--- config.mk ---
export PLATFORM = ihp-sg13g2
export DESIGN_NAME = division_dispatcher
export DESIGN_NICKNAME = d
export VERILOG_FILES = /design/src/rtl/division_dispatcher.sv
export SDC_FILE = /design/constraint.sdc
export NUM_CORES = 1
export LEC_CHECK = 0
export BUFFER_PORTS_ARGS = -buffer_cell sg13g2_buf_4
export CORE_UTILIZATION = 45
export CTS_BUF_LIST = sg13g2_buf_4
export CTS_CLUSTER_DIAMETER = 40
export CTS_CLUSTER_SIZE = 5
export DETAILED_ROUTE_END_ITERATION = 6
export MAX_ROUTING_LAYER = Metal4
export PLACE_DENSITY = 0.8
export SLEW_MARGIN = 40
export SYNTH_ARGS = -nofsm -noshare
export SYNTH_HDL_FRONTEND = slang
export SYNTH_SLANG_ARGS = --single-unit
--- constraint.sdc ---
create_clock -name clk_i -period 2 [get_ports clk_i]
set_clock_uncertainty 0.05 [all_clocks]
set_input_delay 0.2 -clock clk_i [delete_from_list [all_inputs] [get_ports clk_i]]
set_output_delay 0.2 -clock clk_i [all_outputs]
set_load 0.1 [all_outputs]
--- src/rtl/division_dispatcher.sv ---
// Operand-pair FIFO in front of the fixed-point divider: sequences ld/start one pair at a time and
// returns quotient/overflow, or a local divide-by-zero / timeout result, on a valid/ready port.
module division_dispatcher #(
    parameter int W       = 10,
    parameter int DEPTH   = 2,
    parameter int TIMEOUT = 64
) (
    input  logic         clk_i,
    input  logic         rst_i,
    input  logic         in_valid_i,
    output logic         in_ready_o,
    input  logic [W-1:0] in_a_i,
    input  logic [W-1:0] in_b_i,
    output logic [W-1:0] div_a_o,
    output logic [W-1:0] div_b_o,
    output logic         ld_a_o,
    output logic         ld_b_o,
    output logic         start_o,
    input  logic         div_done_i,
    input  logic [W-1:0] div_q_i,
    input  logic         div_ov_i,
    output logic         res_valid_o,
    input  logic         res_ready_i,
    output logic [W-1:0] res_q_o,
    output logic         res_ov_o,
    output logic         res_dz_o,
    output logic         res_to_o
);
    localparam int PTR_W = $clog2(DEPTH);
    localparam int CNT_W = PTR_W + 1;
    localparam int TMR_W = $clog2(TIMEOUT);

    // state | meaning: IDLE wait for head | LOAD ld strobes | START start strobe | WAIT done or timeout | OUT hold result
    localparam logic [2:0] S_IDLE  = 3'd0;
    localparam logic [2:0] S_LOAD  = 3'd1;
    localparam logic [2:0] S_START = 3'd2;
    localparam logic [2:0] S_WAIT  = 3'd3;
    localparam logic [2:0] S_OUT   = 3'd4;

    logic [W-1:0]     mem_a_q [DEPTH];
    logic [W-1:0]     mem_b_q [DEPTH];
    logic [PTR_W-1:0] wr_ptr_q, rd_ptr_q;
    logic [CNT_W-1:0] cnt_q, cnt_d;
    logic             full_q;
    logic [2:0]       state_q, state_d;
    logic [TMR_W-1:0] tmr_q, tmr_d;
    logic [W-1:0]     res_q_q, res_q_d;
    logic             res_ov_q, res_ov_d;
    logic             res_dz_q, res_dz_d;
    logic             res_to_q, res_to_d;
    logic             push, pop, empty;
    logic [W-1:0]     head_a, head_b;

    assign empty  = (cnt_q == '0);
    assign push   = in_valid_i && !full_q;
    assign pop    = res_valid_o && res_ready_i;
    assign head_a = mem_a_q[rd_ptr_q];
    assign head_b = mem_b_q[rd_ptr_q];
    assign cnt_d  = cnt_q + CNT_W'(push) - CNT_W'(pop);

    assign in_ready_o  = !full_q;
    assign div_a_o     = empty ? '0 : head_a;
    assign div_b_o     = empty ? '0 : head_b;
    assign ld_a_o      = (state_q == S_LOAD);
    assign ld_b_o      = (state_q == S_LOAD);
    assign start_o     = (state_q == S_START);
    assign res_valid_o = (state_q == S_OUT);
    assign res_q_o     = res_q_q;
    assign res_ov_o    = res_ov_q;
    assign res_dz_o    = res_dz_q;
    assign res_to_o    = res_to_q;

    always_comb begin
        state_d  = state_q;
        tmr_d    = tmr_q;
        res_q_d  = res_q_q;
        res_ov_d = res_ov_q;
        res_dz_d = res_dz_q;
        res_to_d = res_to_q;
        case (state_q)
            S_IDLE: begin
                if (!empty) begin
                    if (head_b == '0) begin
                        res_q_d  = '1;
                        res_ov_d = 1'b1;
                        res_dz_d = 1'b1;
                        res_to_d = 1'b0;
                        state_d  = S_OUT;
                    end else begin
                        state_d = S_LOAD;
                    end
                end
            end
            S_LOAD: state_d = S_START;
            S_START: begin
                tmr_d   = TMR_W'(TIMEOUT - 1);
                state_d = S_WAIT;
            end
            S_WAIT: begin
                // div_done takes priority over a timeout expiring in the same cycle
                if (div_done_i) begin
                    res_q_d  = div_q_i;
                    res_ov_d = div_ov_i;
                    res_dz_d = 1'b0;
                    res_to_d = 1'b0;
                    state_d  = S_OUT;
                end else if (tmr_q == '0) begin
                    res_q_d  = '1;
                    res_ov_d = 1'b1;
                    res_dz_d = 1'b0;
                    res_to_d = 1'b1;
                    state_d  = S_OUT;
                end else begin
                    tmr_d = tmr_q - TMR_W'(1);
                end
            end
            S_OUT: begin
                if (res_ready_i) begin
                    res_dz_d = 1'b0;
                    res_to_d = 1'b0;
                    state_d  = S_IDLE;
                end
            end
            default: state_d = S_IDLE;
        endcase
    end

    always_ff @(posedge clk_i) begin
        if (push) begin
            mem_a_q[wr_ptr_q] <= in_a_i;
            mem_b_q[wr_ptr_q] <= in_b_i;
        end
    end

    always_ff @(posedge clk_i) begin
        if (rst_i) begin
            wr_ptr_q <= '0;
            rd_ptr_q <= '0;
            cnt_q    <= '0;
            full_q   <= 1'b0;
            state_q  <= S_IDLE;
            tmr_q    <= '0;
            res_q_q  <= '0;
            res_ov_q <= 1'b0;
            res_dz_q <= 1'b0;
            res_to_q <= 1'b0;
        end else begin
            if (push) wr_ptr_q <= wr_ptr_q + PTR_W'(1);
            if (pop)  rd_ptr_q <= rd_ptr_q + PTR_W'(1);
            cnt_q    <= cnt_d;
            full_q   <= (cnt_d == CNT_W'(DEPTH));
            state_q  <= state_d;
            tmr_q    <= tmr_d;
            res_q_q  <= res_q_d;
            res_ov_q <= res_ov_d;
            res_dz_q <= res_dz_d;
            res_to_q <= res_to_d;
        end
    end
endmodule
# After elaboration in Yosys (flattened, before gate mapping)
# Memories as Yosys holds them, arrays and structs flattened. A register that Yosys moved wholly into a read port is not among the register bits.
# Cells that the tools add are included.
[word_totals]
elab_cells = 77
ram_bits = 40
in_bits = 36
memories = 2
out_inout_bits = 38
register_bits = 27
[mem_list]
columns = ["memory", "depth", "word_bits", "rd", "rd_ports_with_merged_regs", "write_ports", "line", "source"]
rows = [
  ["mem_a_q", 2, 10, 1, 1, 1, "40", "logic [W-1:0] mem_a_q [DEPTH];"],
  ["mem_b_q", 2, 10, 1, 1, 1, "41", "logic [W-1:0] mem_b_q [DEPTH];"],
]
[classes]
eq_ne = 11
reduce_logical = 14
n_addsub = 5
n_mux = 35
[ops]
columns = ["cell", "n"]
rows = [
  ["$mux 10", 6],
  ["$pmux 10 s2", 1],
  ["$mux 1", 16],
  ["$mux 3", 5],
  ["$pmux 3 s5", 1],
  ["$mux 6", 2],
  ["$pmux 6 s2", 1],
  ["$logic_not 10->1", 1],
  ["$ne 2x2->1 const B", 4],
  ["$eq 3x2->1 const B", 2],
  ["$logic_not 6->1", 1],
  ["$pmux 1 s3", 2],
  ["$reduce_and 3->1", 2],
  ["$sub 6x1->6 const B", 1],
  ["$reduce_and 5->1", 1],
  ["$reduce_and 4->1", 1],
  ["$reduce_bool 2->1", 2],
  ["$eq 3x1->1 const B", 1],
  ["$eq 3x3->1 const B", 1],
  ["$logic_not 3->1", 1],
  ["$ne 3x3->1 const B", 1],
  ["$reduce_bool 3->1", 1],
  ["$add 1x1->1 const B", 2],
  ["$add 2x1->2", 1],
  ["other kinds (7)", 8],
]

# Longest topological paths before layout
# Gate-level depths: netlist of the first run.
[depth]
word_depth = 5
mapped_depth = 7
mapped_depth_nobuf = 6

# Least setup slack after synthesis of the first run
# No wires, ideal clock.
[synth_timing]
path_type = "register -> output"
start = "register state_q[2]"
end = "output port ld_b_o"
required_ns = 1.750
arrival_ns = 1.758
stages_incl_launch_ff = 4
path_slack_ns = -0.008
path_buffers = 2
path_cell_list = "dfrbpq_1 -> buf_2 -> nor3_1 -> buf_1"
[synth_between]
elab_chain_len = 1
[synth_rtl]
columns = ["element", "line", "source"]
rows = [
  ["from (decl)", "45", "logic [2:0] state_q, state_d;"],
  ["from (signal assigned)", "152", "state_q <= state_d;"],
  ["$eq 3x1->1", "-", ""],
  ["to (decl)", "17", "output logic ld_b_o,"],
]
# Every way passes these cells.

# Final worst setup path of the first run
[layout_timing]
start = "register cnt_q[1]"
end = "output port div_a_o[6]"
[layout_between]
elab_chain_len = 2
[layout_rtl]
columns = ["element", "line", "source"]
rows = [
  ["from (decl)", "43", "logic [CNT_W-1:0] cnt_q, cnt_d;"],
  ["from (signal assigned)", "150", "cnt_q <= cnt_d;"],
  ["$logic_not 2->1", "54", "assign empty = (cnt_q == '0);"],
  ["$mux 10", "62", "assign div_a_o = empty ? '0 : head_a;"],
  ["to (decl)", "14", "output logic [W-1:0] div_a_o,"],
]
# Every way passes these cells.

==> summary.md, run 1 <==
| Metric | Value |
|---|---|
| Well Taps | `0` |
| Final Max Slew Viols | `0` |
| Tot GR Track Use | `9.58%` |
| Top cells by count, synth | `68 x dfrbpq_1, 43 x mux2_1, 29 x inv_1` |
| Failing checks | `fanout limit` |
| Antenna viol nets, final | `0` |
| Hold Vio Cnt, Final | `0` |
| Clock tree buffer depth | `2` |
| Outcome | `finished with violations` |
| Setup_tns | `0 ns` |
| Ratio of cells with drive above 1 in the final layout | `18.5%` |
| Top Usage Layer GRT | `Metal2` |
| Synthesis-to-finish area growth | `31.1%` |
| Sequential fraction of the synthesis area | `between 50% and 60%` |
| CTS tree | `built` |
| Num CTS Buffers | `17` |
| Max-cap violation count | `0` |
| Inserted Diodes | `0` |
| Core ar. | `approximately 13000 um^2` |
| Crit end category | `output pin` |
| IO Pins | `74` |
| Die H | `151 um` |
| Cell Pwr Density | `586 nW/um^2` |
| Detailed Routing Iterations Pass 1 | `4` |
| Die Span X | `151 um` |
| Most area-hungry cell type in the Yosys netlist | `dfrbpq_1` |
| Die area | `22700 um^2` |
| Mean area per synthesized cell | `18.6 um^2` |
| CTS H-tree lvls | `4` |
| Hpwl dp | `8790 um` |
| Critical Path AT | `1.43 ns` |
| Fillers | `662` |
| Worst-path cell chain | `nor2_1, buf_1, buf_1, a21oi_1, buf_4` |
| Rel. slew slack | `87.2%` |
| Worst-path maximum fanout | `8` |
| Vias | `2649` |
| Slowest-stage cell, CP | `nor2_1` |
| Number of antenna violations at the first check in global routing | `0` |
| Post-route clock period utilization | `84.0%` |
| Worst-Margin Slew | `roughly 0.32 ns` |
| WL Metal4 | `roughly 240 um` |
| First-pass GRT wire length | `~17000 um` |
| GR Layer Usage Metal2 | `18.8%` |
| Largest cells by area after synthesis | `dfrbpq_1 55%, mux2_1 13%, a21oi_1 4.2%, nand2b_1 3.9%, a221oi_1 3.6%` |
| Vias in the first global route | `2803` |
| Skew-Pair Late Insertion Delay | `0.29 ns` |
| Pin count of the biggest net entering global routing | `17` |
| CP most frequent cell | `buf_1` |
| Yosys top cell area share | `55.2%` |
| Power Total | `4.64 mW` |
| Drt drc | `0` |
| Hold crit path type | `primary input to flip-flop` |
| Final setup vio count | `0` |
| Gate Count Post-Synth | `about 330` |
| Number of buffers added on ports | `73` |
| Metal3 usage in global routing | `9.82%` |
| Setup Fix Bufs, Post-CTS | `0` |
| Initial Utilization | `46.2%` |
| Pins over their fanout limit | `1` |
| GPL Wtd Cong | `0.568` |
| WL/cell | `around 22 um` |
| Top-count cell post-synth | `dfrbpq_1` |
| Metal4 usage | `less than 1%` |
| Root Buffer | `buf_4` |
| Syn. warnings | `1` |
| Clock-pin slew on the worst setup and hold paths | `0.04 ns` |
| RSZ-0062 raised after global routing | `no` |
| Site row count | `30` |
| Sink Count | `68` |
| Metal3 wire length | `4250 um` |
| Fin nets | `523` |
| Vias per cell | `5.33` |
| CP max stage delay | `about 0.28 ns` |
| Ys flop type | `dfrbpq_1` |
| Iter 0 DRT Violations | `roughly 170` |
| Peak supply drop | `~4.0 mV` |
| Flop-to-flop setup slack | `0.49 ns` |
| Cell variety after synth | `28` |
| Crit path kind | `flip-flop to output pin` |
| Synthesis-stage register bit count | `between 60 and 70` |
| Metal2 WL | `about 6500 um` |
| Leak | `around 370 nW` |
| Cell Area, Synth | `approximately 6000 um^2` |
| FMAX | `about 600 MHz` |
| Overflow after GRT | `0` |
| Routed WL | `11000 um` |
| Setup crit start kind | `flip-flop` |
| Minimum clock period | `1.68 ns` |
| CP Data Required Time | `1.75 ns` |
==> stage by stage <==
stage / setup slack, ns / hold slack, ns / instance area (um^2) / util [%] / cells
after CTS: 0.284 / 0.0280 / 7900 / 60.5 / 496
after floorplan: 0.496 / 0.249 / 6530 / - / 392
after detailed placement: 0.467 / 0.252 / 7590 / 58.1 / 467
final: 0.321 / 0.0437 / 7920 / 60.6 / 497
after global placement: 0.539 / 0.246 / 7590 / 58.1 / 467
after global routing: 0.148 / 0.00535 / 7920 / 60.6 / 497
==> flip-flops by register name, indices dropped and copies added, names as in the netlist, named ones only <==
signal	flops
res_ov_o	1
wr_ptr_q	1
cnt_q	2
tmr_q	6
full_q	1
res_to_o	1
res_q_o	10
mem_a_q	20
state_q	3
mem_b_q	20
res_dz_o	1
rd_ptr_q	1
==> per-layer routing <==
metal | up-vias | part of all wire (%)
Metal1 | 1433 | -
Metal2 | 1170 | 59
Metal3 | 46 | 39
Metal4 | 0 | 2.2
Metal5 | - | 0
==> where the power goes <==
part | switching (mW) | internal, mW | total, mW
logic | 0.947 | 0.534 | 1.48
clock network | 0.325 | 0.327 | 0.652
registers | 0.176 | 2.33 | 2.50
==> repair_timing <==
action | CTS | global route
gates resized for setup | 0 | 0
hold endpoints to repair | 0 | 1
endpoints found under the setup margin | 0 | 0
hold buffers | 0 | 1
==> worst max-delay path: cells and delay by family, from the launching register on <==
family,cells,cell delay [ns]
flops,1,0.22
simple gates,1,0.28
buf+inv,3,0.58
compound gates,1,0.07
==> cells by family (layout without fill, tap and decap cells) <==
logic type | count (synthesis) | after routing | synth area share (%)
other | 1 | 68 | 0.120
buffers and inverters | 47 | 152 | 5.05
multiplexers | 43 | 43 | 12.9
AO/OA/AOI/OAI | 53 | 53 | 9.47
AND/OR/NAND/NOR | 105 | 105 | 15.3
XOR/XNOR | 8 | 8 | 1.92
flip-flops | 68 | 68 | 55.2
==> layout by cell type, fill, tap and decap left out, drive strengths merged <==
master	count
a21o	2
a21oi	28
a221oi	15
a22oi	1
and2	3
buf	110
dfrbpq	68
dlygate4sd3	1
inv	41
mux2	43
nand2	25
nand2b	26
nand3	6
nand3b	2
nand4	3
nor2	15
nor2b	5
nor3	8
nor4	4
o21ai	7
or2	5
or3	1
or4	2
tiehi	68
xnor2	4
xor2	4
==> path summary, 6_finish.rpt <==
| kind | from | endpoint | depth (start not counted) |
|---|---|---|---|
| worst min register to register | res_q_o[0]$_SDFFE_PP0P_ | res_q_o[0]$_SDFFE_PP0P_ | 2 |
| worst max-delay path | cnt_q[1]$_SDFF_PP0_ | div_a_o[6] | 5 |
| worst min-delay path | div_q_i[1] | res_q_o[1]$_SDFFE_PP0P_ | 3 |
| worst max register to register | flip-flop | res_q_o[8]$_SDFFE_PP0P_ | 7 |
==> final cells by class <==
class | count | area [um^2] | area share (%)
Clock buffer | 17 | 247 | 3.12
Clock inverter | 12 | 65.3 | 0.825
Inverter | 29 | 158 | 1.99
Multi-Input combinational cell | 209 | 2400 | 30.3
Sequential cell | 68 | 3330 | 42.1
Tie cell | 68 | 494 | 6.23
Timing Repair Buffer | 94 | 1220 | 15.4
(Power assumes the default switching activity.)
==> run 2, diff against run 1 <==
ABC_AREA = 1   (was unset)
clock period = 1.69 ns   (was 2 ns; I/O delays follow)
==> run 2 against run 1 <==
- the flow still finishes with violations (fanout limit)
- wire length increased by 1.9%
- combinational power rose by 12%
- power increased by 13%
- cell count rose by 16%
- sequential share of layout area decreased by 0.71 points
- clock-buffer cell count unchanged
==> summary.md, run 2 <==
| Metric | Value |
|---|---|
| Outcome | `finished with violations (unchanged)` |
| Failing checks | `fanout limit (unchanged)` |
| Well Taps | `0 (unchanged)` |
| Synthesis-stage register bit count | `68 (unchanged)` |
| Core Util, Final | `61.7% (was 60.6%)` |
| Syn. warnings | `1 (unchanged)` |
| FMAX | `roughly 670 MHz` |
| Skew-Pair Late Insertion Delay | `0.28 ns (was 0.29 ns)` |
| Yosys top cell area share | `55.1% (was 55.2%)` |
| Routed WL | `11200 um (was 11000 um)` |
| Number of buffers added on ports | `73 (unchanged)` |
| Gate Count Post-Synth | `389 (was 325)` |
| Drt drc | `0 (unchanged)` |
| CP max stage delay | `0.20 ns (was 0.28 ns)` |
| Most area-hungry cell type in the Yosys netlist | `dfrbpq_1 (unchanged)` |
| CP Data Required Time | `1.47 ns (was 1.75 ns)` |
| Setup_tns | `0 ns (unchanged)` |
| Max-cap violation count | `0 (unchanged)` |
| CTS H-tree lvls | `4 (unchanged)` |
| Part of the power in registers | `53.7% (was 54.0%)` |
| First-pass GRT wire length | `18000 um (was 17400 um)` |
| Root Buffer | `buf_4 (unchanged)` |
| Pin count of the biggest net entering global routing | `17 (unchanged)` |
| Most frequent cells in the layout | `90 x buf_4, 68 x inv_1, 68 x tiehi, 67 x dfrbpq_1, 65 x nand2_1 (was 90 x buf_4, 68 x dfrbpq_1, 68 x tiehi, 43 x mux2_1, 41 x inv_1)` |
| Die area | `22800 um^2 (was 22700 um^2)` |
| Pre-CTS WS | `0.215 ns (was 0.467 ns)` |
| Final WS setup | `0.204 ns (was 0.321 ns)` |
| Hold Vio Cnt, Final | `0 (unchanged)` |
| Peak supply drop | `7.85 mV (was 4.03 mV)` |
| Vias | `2889 (was 2649)` |
| Overflow after GRT | `0 (unchanged)` |
| Worst-Margin Slew | `0.291 ns (was 0.321 ns)` |
| Hold crit path type | `primary input to flip-flop (unchanged)` |
| Synthesis-to-finish area growth | `33.3% (was 31.1%)` |
| Die Span X | `151 um (about the same)` |
| Crit end category | `output pin (unchanged)` |
| Worst-path cell chain | `nor2_1, inv_1, buf_1, o21ai_1, a21oi_1, buf_4 (was nor2_1, buf_1, buf_1, a21oi_1, buf_4)` |
| Inserted Diodes | `0 (unchanged)` |
| Final Max Slew Viols | `0 (unchanged)` |
| Critical Path AT | `1.27 ns (was 1.43 ns)` |
| Final setup vio count | `0 (unchanged)` |
| Top cells by count, synth | `68 x dfrbpq_1, 65 x nand2_1, 63 x o21ai_1 (was 68 x dfrbpq_1, 43 x mux2_1, 29 x inv_1)` |
| Fin nets | `602 (was 523)` |
| Mean area per synthesized cell | `15.5 um^2 (was 18.6 um^2)` |
| Worst-path maximum fanout | `8 (unchanged)` |
| Die H | `151 um (about the same)` |
| WL Metal4 | `183 um (was 240 um)` |
| Combinational share of power | `31.6% (was 31.9%)` |
| CTS tree | `built (unchanged)` |
| Site row count | `30 (unchanged)` |
| Clock Power Share | `14.7% (was 14.1%)` |
| Sink Count | `68 (unchanged)` |
| WL/cell | `19.4 um (was 22.1 um)` |
| Top-count cell post-synth | `dfrbpq_1 (unchanged)` |
| Initial Utilization | `46.3% (was 46.2%)` |
| Cell variety after synth | `28 (unchanged)` |
| Num CTS Buffers | `17 (unchanged)` |
| Vias per cell | `5.02 (was 5.33)` |
| Fillers | `679 (was 662)` |
| Vias in the first global route | `2951 (was 2803)` |
| Sequential fraction of the synthesis area | `55.1% (was 55.2%)` |
| Hpwl dp | `9000 um (was 8790 um)` |
| Int Pwr | `3.60 mW (was 3.19 mW)` |
| Post-route clock period utilization | `87.9%` |
| Antenna viol nets, final | `0 (unchanged)` |
| Setup crit start kind | `flip-flop (unchanged)` |
| Number of antenna violations at the first check in global routing | `0 (unchanged)` |
| Clock tree buffer depth | `2 (unchanged)` |
| Slowest-stage cell, CP | `dfrbpq_1 (was nor2_1)` |
| Crit path kind | `flip-flop to output pin (unchanged)` |
| Pins over their fanout limit | `1 (unchanged)` |
| Cell Pwr Density | `653 nW/um^2 (was 586 nW/um^2)` |
| Detailed Routing Iterations Pass 1 | `4 (unchanged)` |
| Iter 0 DRT Violations | `124 (was 165)` |
| Rel. slew slack | `88.4% (was 87.2%)` |
| Switching power | `1.66 mW (was 1.45 mW)` |
| GPL Wtd Cong | `0.602 (was 0.568)` |
| Cell Area, Synth | `6040 um^2 (about the same)` |
| Leak | `362 nW (was 373 nW)` |
| Metal3 wire length | `4410 um (was 4250 um)` |
| Minimum clock period | `1.49 ns` |
| RSZ-0062 raised after global routing | `no (unchanged)` |
| Commonest non-fill, non-tap cell in the layout | `buf_4 (unchanged)` |
| IO Pins | `74 (unchanged)` |
| Flop-to-flop setup slack | `0.25 ns (was 0.49 ns)` |
| Largest cells by area after synthesis | `dfrbpq_1 55%, o21ai_1 9.5%, nand2_1 7.8%, a21oi_1 5.6%, inv_1 5.0% (was dfrbpq_1 55%, mux2_1 13%, a21oi_1 4.2%, nand2b_1 3.9%, a221oi_1 3.6%)` |
| Ys flop type | `dfrbpq_1 (unchanged)` |
| Clock-pin slew on the worst setup and hold paths | `0.04 ns (about the same)` |
| Metal2 WL | `6610 um (was 6500 um)` |
| Ratio of cells with drive above 1 in the final layout | `20.8% (was 18.5%)` |
| Tot GR Track Use | `9.75% (was 9.58%)` |
| Switching Share | `31.6% (was 31.2%)` |
| Core ar. | `13100 um^2 (unchanged)` |
## run 2: cell count changes after synthesis, moves of 9 or more
cell	before	now
a21oi_1	28	37
a21oi_2	0	10
a221oi_1	15	0
inv_1	29	56
mux2_1	43	1
nand2_1	25	65
nand2b_1	26	6
nor2_1	15	26
o21ai_1	7	63
## run 2: layer usage
| metal | track usage (%) | part of all wire [%] |
|---|---|---|
| Metal5 | - | 0 |
| Metal4 | 0 | 1.6 |
| Metal3 | 9.74 | 39 |
| Metal2 | 19.5 | 59 |
## run 2: final timing paths
path / from / end / cells after the start
max: cnt_q[0]$_SDFF_PP0_ / div_a_o[8] / 6
min: in_b_i[1] / mem_b_q[1][1]$_DFFE_PP_ / 3
max reg2reg: flip-flop / res_q_o[4]$_SDFFE_PP0P_ / 10
min reg2reg: res_q_o[0]$_SDFFE_PP0P_ / res_q_o[0]$_SDFFE_PP0P_ / 2
## run 2: final cells by class
cell class | count | area (um^2) | share of cell area [%]
repair buffers | 109 | 1430 | 17.7
tie cells | 68 | 494 | 6.13
inverters | 59 | 327 | 4.05
clock inverters | 12 | 65.3 | 0.811
clock buffers | 17 | 247 | 3.06
multi-input cells | 243 | 2160 | 26.8
flip-flops and latches | 68 | 3330 | 41.4
## run 2: cell families (layout without fill, tap and decap cells)
kind of cell,Yosys count,after routing,share of synthesized area [%]
other cells,1,68,0.120
buf+inv,77,197,9.13
flops,68,68,55.1
compound gates,111,111,17.6
simple gates,128,128,17.0
xor+xnor,3,3,0.721
mux,1,1,0.300
## run 2: power by group through the flow
stage	registers, mW	clock network (mW)	logic (mW)
after floorplan	3.01	0	1.05
after global placement	2.84	0	1.61
after detailed placement	2.85	0	1.65
after CTS	2.82	0.791	1.66
after global routing	2.85	0.874	1.80
final	2.82	0.772	1.66
## run 2: timing repair
action                                  CTS  global route
resized for setup                         0             4
hold buffers                              5             6
setup buffers                             0             0
hold endpoints to repair                  6             6
endpoints found under the setup margin    0             4
## run 2: through the flow
| stage | instances | power [mW] | cell area (um^2) | hold slack, ns |
|---|---|---|---|---|
| after floorplan | 456 | 4.05 | 6540 | 0.213 |
| after global placement | 536 | 4.45 | 7560 | 0.225 |
| after detailed placement | 536 | 4.50 | 7560 | 0.231 |
| after CTS | 570 | 5.28 | 7950 | 0.000827 |
| after global routing | 576 | 5.53 | 8060 | 0.000256 |
| final | 576 | 5.26 | 8060 | 0.0197 |
## run 2: critical path: cells and delay by family (launching register included)
| family | cells | cell delay [ns] |
|---|---|---|
| DFF | 1 | 0.20 |
| AOI/OAI and AO/OA | 2 | 0.19 |
| buffers and inverters | 3 | 0.50 |
| and+or+nand+nor | 1 | 0.08 |
==> run 3, diff against run 2 <==
CELL_PAD_IN_SITES_DETAIL_PLACEMENT = 1   (was unset)
CELL_PAD_IN_SITES_GLOBAL_PLACEMENT = 1   (was unset)
CORE_UTILIZATION = 44   (was 45)
PLACE_DENSITY = 0.94   (was 0.8)
==> run 3 against run 2 <==
- the run still ends with fanout limit unresolved
- non-clock buffer count is 1 higher
- clock power increased by 2.7%
- power grew 1.6%
- global-route usage up 1.1 points
- sequential power about the same
==> summary.md, run 3 (synthesis gave the netlist of run 2 again) <==
| Metric | Value |
|---|---|
| Outcome | `finished with violations (unchanged)` |
| Failing checks | `fanout limit (unchanged)` |
| Max-cap violation count | `0 (unchanged)` |
| Vias per cell | `5.10 (was 5.02)` |
| Overflow after GRT | `0 (unchanged)` |
| Tot GR Track Use | `10.8% (was 9.75%)` |
| FMAX | `639 MHz (was 673 MHz)` |
| Vias | `2941 (was 2889)` |
| Num CTS Buffers | `17 (unchanged)` |
| Peak supply drop | `9.04 mV (was 7.85 mV)` |
| Vias in the first global route | `3165 (was 2951)` |
| IO Pins | `74 (unchanged)` |
| Pin count of the biggest net entering global routing | `17 (unchanged)` |
| Critical Path AT | `1.35 ns (was 1.27 ns)` |
| Metal2 WL | `8050 um (was 6610 um)` |
| Inserted Diodes | `0 (unchanged)` |
| Fin nets | `603 (was 602)` |
| Synthesis-to-finish area growth | `35.0% (was 33.3%)` |
| Die area | `23200 um^2 (was 22800 um^2)` |
| CP Data Required Time | `1.47 ns (about the same)` |
| Post-route insts no fill | `577 (was 576)` |
| Die H | `152 um (was 151 um)` |
| WL Metal4 | `449 um (was 183 um)` |
| Skew-Pair Late Insertion Delay | `0.28 ns (about the same)` |
| WL/cell | `22.5 um (was 19.4 um)` |
| Cell Pwr Density | `655 nW/um^2 (was 653 nW/um^2)` |
| Site row count | `30 (unchanged)` |
| Final Max Slew Viols | `0 (unchanged)` |
| Leak | `303 nW (was 362 nW)` |
| Final WS setup | `0.125 ns (was 0.204 ns)` |
| Worst Reg-to-Reg Cells | `12 (was 10)` |
| Clock-pin slew on the worst setup and hold paths | `0.04 ns (about the same)` |
| Number of buffers added on ports | `73 (unchanged)` |
| Sink Count | `68 (unchanged)` |
| First-pass GRT wire length | `20800 um (was 18000 um)` |
| CTS H-tree lvls | `4 (unchanged)` |
| Design Area, Final | `8160 um^2 (was 8060 um^2)` |
| Setup Fix Bufs, Post-CTS | `0 (unchanged)` |
| Routed WL | `13000 um (was 11200 um)` |
| Final hold slack | `0.0156 ns (was 0.0197 ns)` |
| Setup_tns | `0 ns (unchanged)` |
| Cell total after placement | `535 (was 536)` |
| Antenna viol nets, final | `0 (unchanged)` |
| HP Start | `in_a_i[8] (was in_b_i[1])` |
| Placed Area | `7580 um^2 (was 7560 um^2)` |
| Setup crit start kind | `flip-flop (unchanged)` |
| Hold crit path type | `primary input to flip-flop (unchanged)` |
| Final setup vio count | `0 (unchanged)` |
| Fillers | `912 (was 679)` |
| Number of antenna violations at the first check in global routing | `0 (unchanged)` |
| Hpwl dp | `9880 um (was 9000 um)` |
| Core ar. | `13200 um^2 (was 13100 um^2)` |
| Pins over their fanout limit | `1 (unchanged)` |
| Minimum clock period | `1.57 ns (was 1.49 ns)` |
| Root Buffer | `buf_4 (unchanged)` |
| Well Taps | `0 (unchanged)` |
| Hold Vio Cnt, Final | `0 (unchanged)` |
| Crit end category | `output pin (unchanged)` |
| Commonest non-fill, non-tap cell in the layout | `buf_4 (unchanged)` |
| Rel. slew slack | `85.7% (was 88.4%)` |
| Power Total | `5.34 mW (was 5.26 mW)` |
| Worst-Margin Slew | `0.358 ns (was 0.291 ns)` |
| Pre-CTS WS | `0.201 ns (was 0.215 ns)` |
| Initial Utilization | `45.7% (was 46.3%)` |
| Post-route clock period utilization | `92.6% (was 87.9%)` |
| Crit path kind | `flip-flop to output pin (unchanged)` |
| CTS tree | `built (unchanged)` |
| Core Util, Final | `61.7% (about the same)` |
| Detailed Routing Iterations Pass 1 | `4 (unchanged)` |
| RSZ-0062 raised after global routing | `no (unchanged)` |
| WHS Path Cells | `3 (unchanged)` |
| Worst-path maximum fanout | `8 (unchanged)` |
| GPL Wtd Cong | `0.617 (was 0.602)` |
| Iter 0 DRT Violations | `202 (was 124)` |
| Clock tree buffer depth | `2 (unchanged)` |
| Metal3 wire length | `4460 um (was 4410 um)` |
| Die Span X | `152 um (was 151 um)` |
| Most frequent cells in the layout | `88 x buf_4, 68 x inv_1, 68 x dfrbpq_1, 68 x tiehi, 65 x nand2_1 (was 90 x buf_4, 68 x inv_1, 68 x tiehi, 67 x dfrbpq_1, 65 x nand2_1)` |
| Ratio of cells with drive above 1 in the final layout | `21.5% (was 20.8%)` |
| Drt drc | `0 (unchanged)` |
==> run 3: cell count changes in the layout (fill, tap and decap cells not counted), sizes merged <==
cell,change
buf,-1
dlygate4sd3,+2
==> run 3: where the power goes <==
part	internal (mW)	total [mW]	switching, mW
Clock	0.387	0.793	0.406
Combinational	0.547	1.72	1.18
Sequential	2.68	2.83	0.143
Total	3.62	5.34	1.72
==> run 3: final timing paths <==
path | slack (ns) | endpoint
worst max-delay path | 0.12 | div_a_o[7]
worst min-delay path | 0.02 | mem_a_q[1][8]$_DFFE_PP_
worst max register to register | 0.20 | res_q_o[0]$_SDFFE_PP0P_
worst min register to register | 0.25 | mem_a_q[0][8]$_DFFE_PP_
==> run 3: timing repair <==
item	in CTS	in global routing
cloned	0	0
hold buffers	5	8
hold endpoints to repair	5	10
setup endpoints to repair	3	5
resized for setup	3	7
==> run 3: worst max-delay path, stage by stage, from the launching register on <==
cell and delay [ns]:
dfrbpq_1 0.22, buf_4 0.14, buf_2 0.11, buf_1 0.13
buf_2 0.13, o21ai_1 0.08, a21oi_1 0.11, buf_8 0.14
==> run 3: area by class of cell <==
type | count | area, um^2 | share of cell area (%)
Clock buffer | 17 | 247 | 3.02
Tie cell | 68 | 494 | 6.05
Multi-Input combinational cell | 243 | 2170 | 26.6
Clock inverter | 12 | 65.3 | 0.801
Inverter | 59 | 327 | 4.00
Sequential cell | 68 | 3330 | 40.8
Timing Repair Buffer | 110 | 1520 | 18.7
==> run 3: routing by layer <==
layer / track usage [%] / share of wire (%) / vias to the layer above
Metal5: - / 0 / -
Metal4: 0.255 / 3.5 / 0
Metal3: 9.55 / 34 / 56
Metal2: 23.2 / 62 / 1282
Metal1: - / - / 1603
